### src/rtl/fu_pkg.sv
// Shared definitions for the VLIW-slot functional unit: opcodes, instruction field
// positions, ALU operation encoding and FSM states.
package fu_pkg;

  localparam logic [5:0] OpSingle = 6'h00;
  localparam logic [5:0] OpOpi    = 6'h01;
  localparam logic [5:0] OpOpr    = 6'h02;
  localparam logic [5:0] OpLui    = 6'h03;

  localparam int unsigned OpcodeLsb = 0;
  localparam int unsigned RdLsb     = 6;
  localparam int unsigned Rs1Lsb    = 11;
  localparam int unsigned Rs2Lsb    = 16;
  localparam int unsigned Imm12Lsb  = 16;
  localparam int unsigned Imm20Lsb  = 11;
  localparam int unsigned F4Lsb     = 28;
  localparam int unsigned F1Bit     = 31;

  typedef enum logic [3:0] {
    AluAdd = 4'd0,
    AluXor = 4'd1,
    AluAnd = 4'd2,
    AluOr  = 4'd3,
    AluSub = 4'd4,
    AluSll = 4'd5,
    AluSrl = 4'd6
  } alu_op_t;

  // F4 values above this are undecodable.
  localparam logic [3:0] AluOpMax = 4'd6;

  typedef enum logic [2:0] {
    StIdle,
    StDecode,
    StRead,
    StExec,
    StWb
  } fu_state_t;

endpackage

### src/rtl/fu_alu.sv
// Combinational ALU for the functional unit; shifts use the low log2(XLEN) bits of b.
module fu_alu
  import fu_pkg::*;
#(
  parameter int unsigned XLEN = 64
) (
  input  logic [XLEN-1:0] a,
  input  logic [XLEN-1:0] b,
  input  alu_op_t         op,
  output logic [XLEN-1:0] q
);

  localparam int unsigned ShW = $clog2(XLEN);

  logic [ShW-1:0] shamt;
  assign shamt = b[ShW-1:0];

  always_comb begin
    q = '0;
    unique case (op)
      AluAdd:  q = a + b;
      AluXor:  q = a ^ b;
      AluAnd:  q = a & b;
      AluOr:   q = a | b;
      AluSub:  q = a - b;
      AluSll:  q = a << shamt;
      AluSrl:  q = a >> shamt;
      default: q = '0;
    endcase
  end

endmodule

### src/rtl/fu_exec_unit.sv
// One VLIW bundle slot: IDLE->DECODE->READ->EXEC->WB, one instruction per five cycles.
// Optional retired-instruction counter enabled by defining FU_PERF_CNT_EN.
module fu_exec_unit
  import fu_pkg::*;
#(
  parameter int unsigned FUID   = 0,
  parameter int unsigned XLEN   = 64,
  parameter int unsigned ADDR_W = 64,
  parameter int unsigned CNT_W  = 32
) (
  input  logic              clk,
  input  logic              rst,
  input  logic              instr_valid,
  output logic              instr_ready,
  input  logic [31:0]       instruction,
  input  logic [ADDR_W-1:0] bundle_addr,
  output logic              busy,
  output logic              done,
  output logic              illegal,
  output logic [ADDR_W-1:0] done_bundle_addr,
  output logic [4:0]        reg_raddr1,
  output logic [4:0]        reg_raddr2,
  output logic              reg_ren,
  input  logic [XLEN-1:0]   reg_rdata1,
  input  logic [XLEN-1:0]   reg_rdata2,
  output logic              reg_we,
  output logic [4:0]        reg_waddr,
  output logic [XLEN-1:0]   reg_wdata
`ifdef FU_PERF_CNT_EN
  ,
  output logic [CNT_W-1:0]  retired_count
`endif
);

  if (XLEN != 32 && XLEN != 64) begin : g_xlen_chk
    $error("XLEN must be 32 or 64");
  end
  if (FUID > 255 || CNT_W == 0) begin : g_param_chk
    $error("FUID or CNT_W out of range");
  end

  fu_state_t         state_q, state_d;
  logic [31:0]       instr_q;
  logic [ADDR_W-1:0] addr_q;
  logic [XLEN-1:0]   opa_q, opb_q, res_q, alu_q, lui_val;

  logic [5:0]  opcode;
  logic [4:0]  rd, rs1, rs2;
  logic [11:0] imm12;
  logic [19:0] imm20;
  logic [3:0]  f4;
  logic        f1, is_alu, legal, writes, accept;
  logic [31:0] lui32;

  assign opcode = instr_q[OpcodeLsb +: 6];
  assign rd     = instr_q[RdLsb +: 5];
  assign rs1    = instr_q[Rs1Lsb +: 5];
  assign rs2    = instr_q[Rs2Lsb +: 5];
  assign imm12  = instr_q[Imm12Lsb +: 12];
  assign imm20  = instr_q[Imm20Lsb +: 20];
  assign f4     = instr_q[F4Lsb +: 4];
  assign f1     = instr_q[F1Bit];

  assign is_alu = (opcode == OpOpi) || (opcode == OpOpr);
  assign legal  = ((opcode == OpSingle) && (instr_q[31:6] == '0)) ||
                  (is_alu && (f4 <= AluOpMax)) || (opcode == OpLui);
  assign writes = legal && (opcode != OpSingle) && (rd != 5'd0);
  assign accept = instr_valid && (state_q == StIdle);

  assign lui32   = {imm20, 12'b0};
  assign lui_val = f1 ? XLEN'($signed(lui32)) : XLEN'(lui32);

  fu_alu #(
    .XLEN(XLEN)
  ) u_alu (
    .a (opa_q),
    .b (opb_q),
    .op(alu_op_t'(f4)),
    .q (alu_q)
  );

  always_ff @(posedge clk or negedge rst) begin
    if (!rst) begin
      state_q <= StIdle;
    end else begin
      state_q <= state_d;
    end
  end

  always_comb begin
    state_d = state_q;
    unique case (state_q)
      StIdle:   if (accept) state_d = StDecode;
      StDecode: state_d = StRead;
      StRead:   state_d = StExec;
      StExec:   state_d = StWb;
      StWb:     state_d = StIdle;
      default:  state_d = StIdle;
    endcase
  end

  always_ff @(posedge clk or negedge rst) begin
    if (!rst) begin
      instr_q <= '0;
      addr_q  <= '0;
      opa_q   <= '0;
      opb_q   <= '0;
      res_q   <= '0;
    end else begin
      if (accept) begin
        instr_q <= instruction;
        addr_q  <= bundle_addr;
      end
      // Register file data is valid during READ; capture it for EXEC.
      if (state_q == StRead) begin
        opa_q <= reg_rdata1;
        opb_q <= (opcode == OpOpr) ? reg_rdata2 : XLEN'(imm12);
      end
      if (state_q == StExec) begin
        res_q <= (opcode == OpLui) ? lui_val : alu_q;
      end
    end
  end

  always_comb begin
    instr_ready      = (state_q == StIdle);
    busy             = (state_q != StIdle);
    done             = 1'b0;
    illegal          = 1'b0;
    done_bundle_addr = '0;
    reg_ren          = 1'b0;
    reg_raddr1       = '0;
    reg_raddr2       = '0;
    reg_we           = 1'b0;
    reg_waddr        = '0;
    reg_wdata        = '0;
    unique case (state_q)
      StDecode: begin
        if (is_alu) begin
          reg_ren    = 1'b1;
          reg_raddr1 = rs1;
          reg_raddr2 = (opcode == OpOpr) ? rs2 : 5'd0;
        end
      end
      StWb: begin
        done             = 1'b1;
        illegal          = !legal;
        done_bundle_addr = addr_q;
        if (writes) begin
          reg_we    = 1'b1;
          reg_waddr = rd;
          reg_wdata = res_q;
        end
      end
      default: ;
    endcase
  end

`ifdef FU_PERF_CNT_EN
  always_ff @(posedge clk or negedge rst) begin
    if (!rst) begin
      retired_count <= '0;
    end else if (state_q == StWb) begin
      retired_count <= retired_count + CNT_W'(1);
    end
  end
`endif

endmodule

### config.mk
export PLATFORM = ihp-sg13g2
export DESIGN_NAME = fu_exec_unit
export DESIGN_NICKNAME = d
export VERILOG_FILES = /design/src/rtl/fu_pkg.sv /design/src/rtl/fu_alu.sv /design/src/rtl/fu_exec_unit.sv
export SDC_FILE = /design/constraint.sdc
export NUM_CORES = 2
export LEC_CHECK = 0
export BUFFER_PORTS_ARGS = -buffer_cell sg13g2_buf_2
export CAP_MARGIN = 20
export CORE_AREA = 22 22 266 390
export DETAILED_ROUTE_END_ITERATION = 10
export DIE_AREA = 0 0 288 412
export PLACE_DENSITY_LB_ADDON = 0.08
export SKIP_LAST_GASP = 1
export SYNTH_ARGS = -nofsm -noshare
export SYNTH_HDL_FRONTEND = slang
export SYNTH_SLANG_ARGS = --single-unit
### constraint.sdc
create_clock -name clk -period 5.1 [get_ports clk]
set_input_delay 0.765 -clock clk [delete_from_list [all_inputs] [get_ports clk]]
set_output_delay 0.765 -clock clk [all_outputs]
set_load 0.02 [all_outputs]
# Yosys cells after proc, flatten, opt, wreduce, memory -nomap -nowiden
# Cells that the tools add are included.
# W data, S select, Z words.
[word_totals] mem_count=0 latch_bits=0 register_bits=291 elab_cells=66 romBits=0 ram_bits=0
[classes] mul=0 n_div=0 n_eq_ne=14 shift=2 muxes=22 n_bitwise=3 n_reduce_logical=16 n_addsub=2 magnitude_cmp=1
[ops] op="$pmux W64 S7" count=1
[ops] op="$mux W64" count=6
[ops] op="$add A64 B64 Y64" count=1
[ops] op="$and A64 B64 Y64" count=1
[ops] op="$or A64 B64 Y64" count=1
[ops] op="$shl A64 B6 Y64" count=1
[ops] op="$shr A64 B6 Y64" count=1
[ops] op="$sub A64 B64 Y64" count=1
[ops] op="$xor A64 B64 Y64" count=1
[ops] op="$mux W5" count=7
[ops] op="$logic_not A26 Y1" count=1
[ops] op="$eq A4 B3 Y1 const B" count=3
[ops] op="$eq A6 B2 Y1 const B" count=2
[ops] op="$pmux W3 S4" count=1
[ops] op="$eq A4 B2 Y1 const B" count=2
[ops] op="$eq A3 B2 Y1 const B" count=2
[ops] op="$eq A6 B1 Y1 const B" count=1
[ops] op="$logic_not A6 Y1" count=1
[ops] op="$mux W1" count=6
[ops] op="$reduce_bool A6 Y1" count=1
[ops] op="$logic_and A1 B1 Y1" count=5
[ops] op="$reduce_bool A5 Y1" count=1
[ops] op="$eq A4 B1 Y1 const B" count=1
[ops] op="$le A4 B3 Y1 const B" count=1
[ops] op="other kinds (9)" count=11

# Logic depth before layout (Yosys ltp)
[logic_depth] depth_word=9 mapped_depth=37 ltp_nobuf=24

# Hierarchy
# From an unflattened synthesis, not the netlist that was laid out.
[unflattened] cells_unflattened=4161 area_unflattened_um2=54730.1
[by_module_without_submodules] mod="fu_alu" cells_each=3086 area_per_inst_um2=31632.2 n_inst=1 seq_area_each_um2=0.0
[by_module_without_submodules] mod="fu_exec_unit" cells_each=1075 area_per_inst_um2=23097.9 n_inst=1 seq_area_each_um2=14255.7

# Worst setup path before layout
# No wires, ideal clock.
[synth_timing] path_kind="flip-flop to flip-flop" startpoint="reg opb_q[11]" endpoint="reg res_q[63]" required_ps=4973 stages_incl_launch_ff=38 path_buffers=13 synth_period_minus_slack_ps=3805 setup_ps=127 setup_slack_ps=1295 t_arrival_ps=3678 path_cell_list="dfrbpq_1 -> buf_8 -> nor4_2 -> buf_4 -> and4_1 -> buf_4 -> and4_1 -> buf_8 -> nand4_1 -> buf_4 -> nor3_2 -> buf_2 -> nand3b_1 -> buf_1 -> or2_1 -> buf_2 -> or2_1 -> buf_4 -> [2 not listed] -> nor3_2 -> inv_1 -> o21ai_1 -> buf_2 -> o21ai_1 -> xnor2_1 -> buf_4 -> and2_1 -> buf_4 -> nor2b_2 -> a21oi_2 -> o21ai_1 -> a221oi_1 -> a21oi_2 -> nor3_1 -> o21ai_1 -> xnor2_1 -> o21ai_1"
[synth_between] elab_chain_len=3 elab_cells_between_ends=4
[synth_lines] element="from (decl)" line_no="fu_exec_unit.sv:45" text="logic [XLEN-1:0] opa_q, opb_q, res_q, alu_q, lui_val;"
[synth_lines] element="from (signal assigned)" line_no="fu_exec_unit.sv:117" text="opb_q <= (opcode == OpOpr) ? reg_rdata2 : XLEN'(imm12);"
[synth_lines] element="$sub A64 B64 Y64 or $add A64 B64 Y64 (tied branches)" line_no="fu_alu.sv:25, fu_alu.sv:21"
[synth_lines] element="$pmux W64 S7 *" line_no="fu_alu.sv:20" text="unique case (op)"
[synth_lines] element="$mux W64 *" line_no="fu_exec_unit.sv:120" text="res_q <= (opcode == OpLui) ? lui_val : alu_q;"
[synth_lines] element="to (signal assigned)" line_no="fu_exec_unit.sv:120"
[synth_lines] element="to (decl)" line_no="fu_exec_unit.sv:45"
# Every way passes the cells marked *; elsewhere a longest branch is shown, timed or not.
# A chain may end at the register's enable or synchronous reset.

==> run metrics <==
most numerous cell in the Yosys netlist=o21ai_1; number of buffers added by the clock tree synthesis step=46; remaining global-route overflow=0; Power Dens Cells=330 nW/um2; maximum clock insertion buffer count=3; netlist area before placement=54,700 um2; total of buffers placed on input and output ports=375; Achievable Freq=210 MHz; flop and latch count out of synthesis=291; unrepaired setup endpoints after global routing=false; critical path startpoint category=flip-flop; final cycle utilization of the critical path=93.5%; pin count of the biggest net entering global routing=9; Pre-antenna DRT Iters=5; H-tree depth reported by CTS=3; number of design rule violations left after detail routing=0; result of the run=completed; ANT cells=0; Tap Cells=0; top_reg_cell synth=dfrbpq_1; floorplan die width=288 um; antenna violation net count after detailed routing=0; part of the Yosys area used for sequential elements=26.0%; Worst Tran Pin Value=1.44 ns; via density per instance=7.11; total die area=119,000 um2; post-CTS clock slew at the launch and capture registers of the worst setup and hold paths=0.02 ns; setup_tns=0 ns; sequential share of power=25.2%; clock latency reported for the late side of the worst-skew pair=0.29 ns; Lkg Pwr=2.17 uW; fraction of power spent switching nets=45.6%; peak supply drop=0.0223 V; top cells by instance count after synthesis=o21ai_1 (484), mux2_1 (445), buf_1 (434); count of pins over their slew limit=0; fraction of layout cells with a size suffix above 1=10.0%; Rel. slew slack=42.4%; Final Critical Period=4.77 ns; unique cell type count in the Yosys netlist=41; fraction of post-synthesis cell area in the top cell type by area=26.0%; worst setup skew after layout=0.0119 ns; sum of Metal3 wire segment lengths after detailed routing=65,600 um; Mapped Cells=4,215; count of pins on the block boundary=376; post-detail-place hpwl=130,000 um; library cell with the largest summed area after synthesis=dfrbpq_1; power share of the combinational group=63.8%; element type at the critical path end=flip-flop; DR iter-0 viols=3,194; Post-Route Hold Slack=0.279 ns; number of setup buffers added after CTS=0; max-capacitance violation count=0; cell types occupying the most area after synthesis=dfrbpq_1 (26%), mux2_1 (15%), o21ai_1 (8.0%), buf_1 (5.8%), nor2_1 (5.5%); length of routed wiring on Metal2=69,300 um; starting utilization of the core area=61.2%; final weighted congestion of routability-driven global placement=0.680; Metal4 Routed Length=19,300 um; count of clock tree sinks=291; area added between synthesis and finish=8.37%; Warnings, synthesis=1; number of antenna violations at the first check in global routing=1; number of global-route vias before repair=30.5k; worst hold path type=reg -> reg; number of gates resized after CTS=0; post-DR wirelength/cell=33.7 um; Final setup violation count=0; core area=89,400 um2; Final Routed Wirelength=155,000 um; highest fanout seen on the critical path=8; TritonCTS clock tree=built; Overall Global Routing Usage=16.4%; internal portion of total power=10,600 uW; Worst Setup Path Type=reg -> reg; routed via count=32.6k; required time of the critical path=5.26 ns; std cell rows=97; root cell of the clock tree=buf_16; number of hold-slack violations in the final timing report=0; critical path data arrival time=4.93 ns; Net count, final=4,819; switching component of the power=8920 uW; Mapped Nets=4,442; die span in y=412 um; share of power burned in the clock network=11.0%; cts-stage hold buffer count=0; max-fanout violation count=0; global-route wire length before repair=225,000 um; mean area per synthesized cell=13.0 um2
## critical path, cell delays in order (launching register included)
cell and delay (ns):
dfrbpq_1 0.20, buf_1 0.13, or2_1 0.19, nor2_2 0.33, a221oi_1 0.27, nand4_1 0.11, nand4_1 0.29, a22oi_1 0.26
a21o_1 0.22, a22oi_1 0.20, a221oi_1 0.35, a21o_2 0.23, nand2_2 0.07, a221oi_1 0.23, o21ai_1 0.16, a22oi_1 0.23
a221oi_1 0.09, o21ai_1 0.30, a21oi_2 0.11, o21ai_1 0.14, nand3_1 0.12, a21oi_2 0.10, nor3_1 0.05, o21ai_1 0.12
xnor2_1 0.12, o21ai_1 0.06
## power by group through the flow
stage / Sequential (uW) / Combinational, uW / Clock, uW
floorplan: 4560 / 9110 / 0
global placement: 4920 / 11900 / 0
global route: 5020 / 13200 / 2230
CTS: 4940 / 12100 / 2150
finish: 4940 / 12500 / 2150
detailed placement: 4950 / 12000 / 0
## metrics by stage
step	cell area [um2]	util [%]	cells	power, uW	worst slack, ns
4_1_cts	59300	66.3	4594	19100	0.384
6_report	59300	66.3	4594	19600	0.333
2_1_floorplan	54700	-	4215	13700	1.30
3_5_place_dp	57000	63.8	4544	16900	0.401
5_1_grt	59300	66.3	4594	20500	0.0334
3_3_place_gp	57000	63.8	4544	16900	0.477
## final timing paths
| path | cells after the start | from | to | slack [ns] |
|---|---|---|---|---|
| max in group asynchronous | 5 | rst | res_q[56] | 3.20 |
| min in group asynchronous | 1 | rst | opb_q[27] | 0.75 |
| min reg2reg | 2 | res_q[20] | res_q[20] | 0.28 |
| max reg2reg | 25 | instr_q[29] | res_q[63] | 0.33 |
| max | 25 | instr_q[29] | res_q[63] | 0.33 |
| min | 2 | res_q[20] | res_q[20] | 0.28 |
## cell families (layout without fill, tap and decap cells)
| family | count (synthesis) | count (layout) | synth area share [%] |
|---|---|---|---|
| DFF | 291 | 291 | 26.0 |
| buffers and inverters | 689 | 1068 | 10.1 |
| xor gates and xnor gates | 199 | 199 | 5.28 |
| muxes | 453 | 453 | 15.3 |
| AOI/OAI and AO/OA | 1061 | 1061 | 19.5 |
| and+or+nand+nor | 1522 | 1522 | 23.8 |
## state kept, by name, indices dropped and copies added, names as in the netlist
signal / count
addr_q: 64
opa_q: 64
opb_q: 64
res_q: 64
instr_q: 32
state_q: 3
## layer usage
metal	up-vias	share of wire (%)	GRT usage (%)
Metal4	65	12	2.99
Metal3	1975	42	24.6
Metal5	-	0.30	0
Metal2	15100	45	40.2
Metal1	15500	-	-
## final cells by class
class / count / area [um2]
inverter: 132 / 722
clock buffer: 50 / 2270
sequential: 291 / 14300
multi-input combinational: 3235 / 34900
timing repair buffer: 886 / 7120
fill: 4860 / 30100
## cells in the final DEF (no fill, tap or decap), drive strengths merged, types with 35 or more instances in the layout
master	netlist	final
dfrbpq	291	291
xnor2	152	152
buf	557	936
nor2	417	417
and2	204	204
nand2	342	342
nand2b	35	35
mux2	445	445
nand4	58	58
nor3	97	97
a21o	67	67
nor4	44	44
a22oi	91	91
nor2b	49	49
or2	37	37
o21ai	484	484
nand3	188	188
xor2	47	47
a21oi	305	305
inv	132	132
a221oi	114	114
Power figures use the tool's default switching activity.
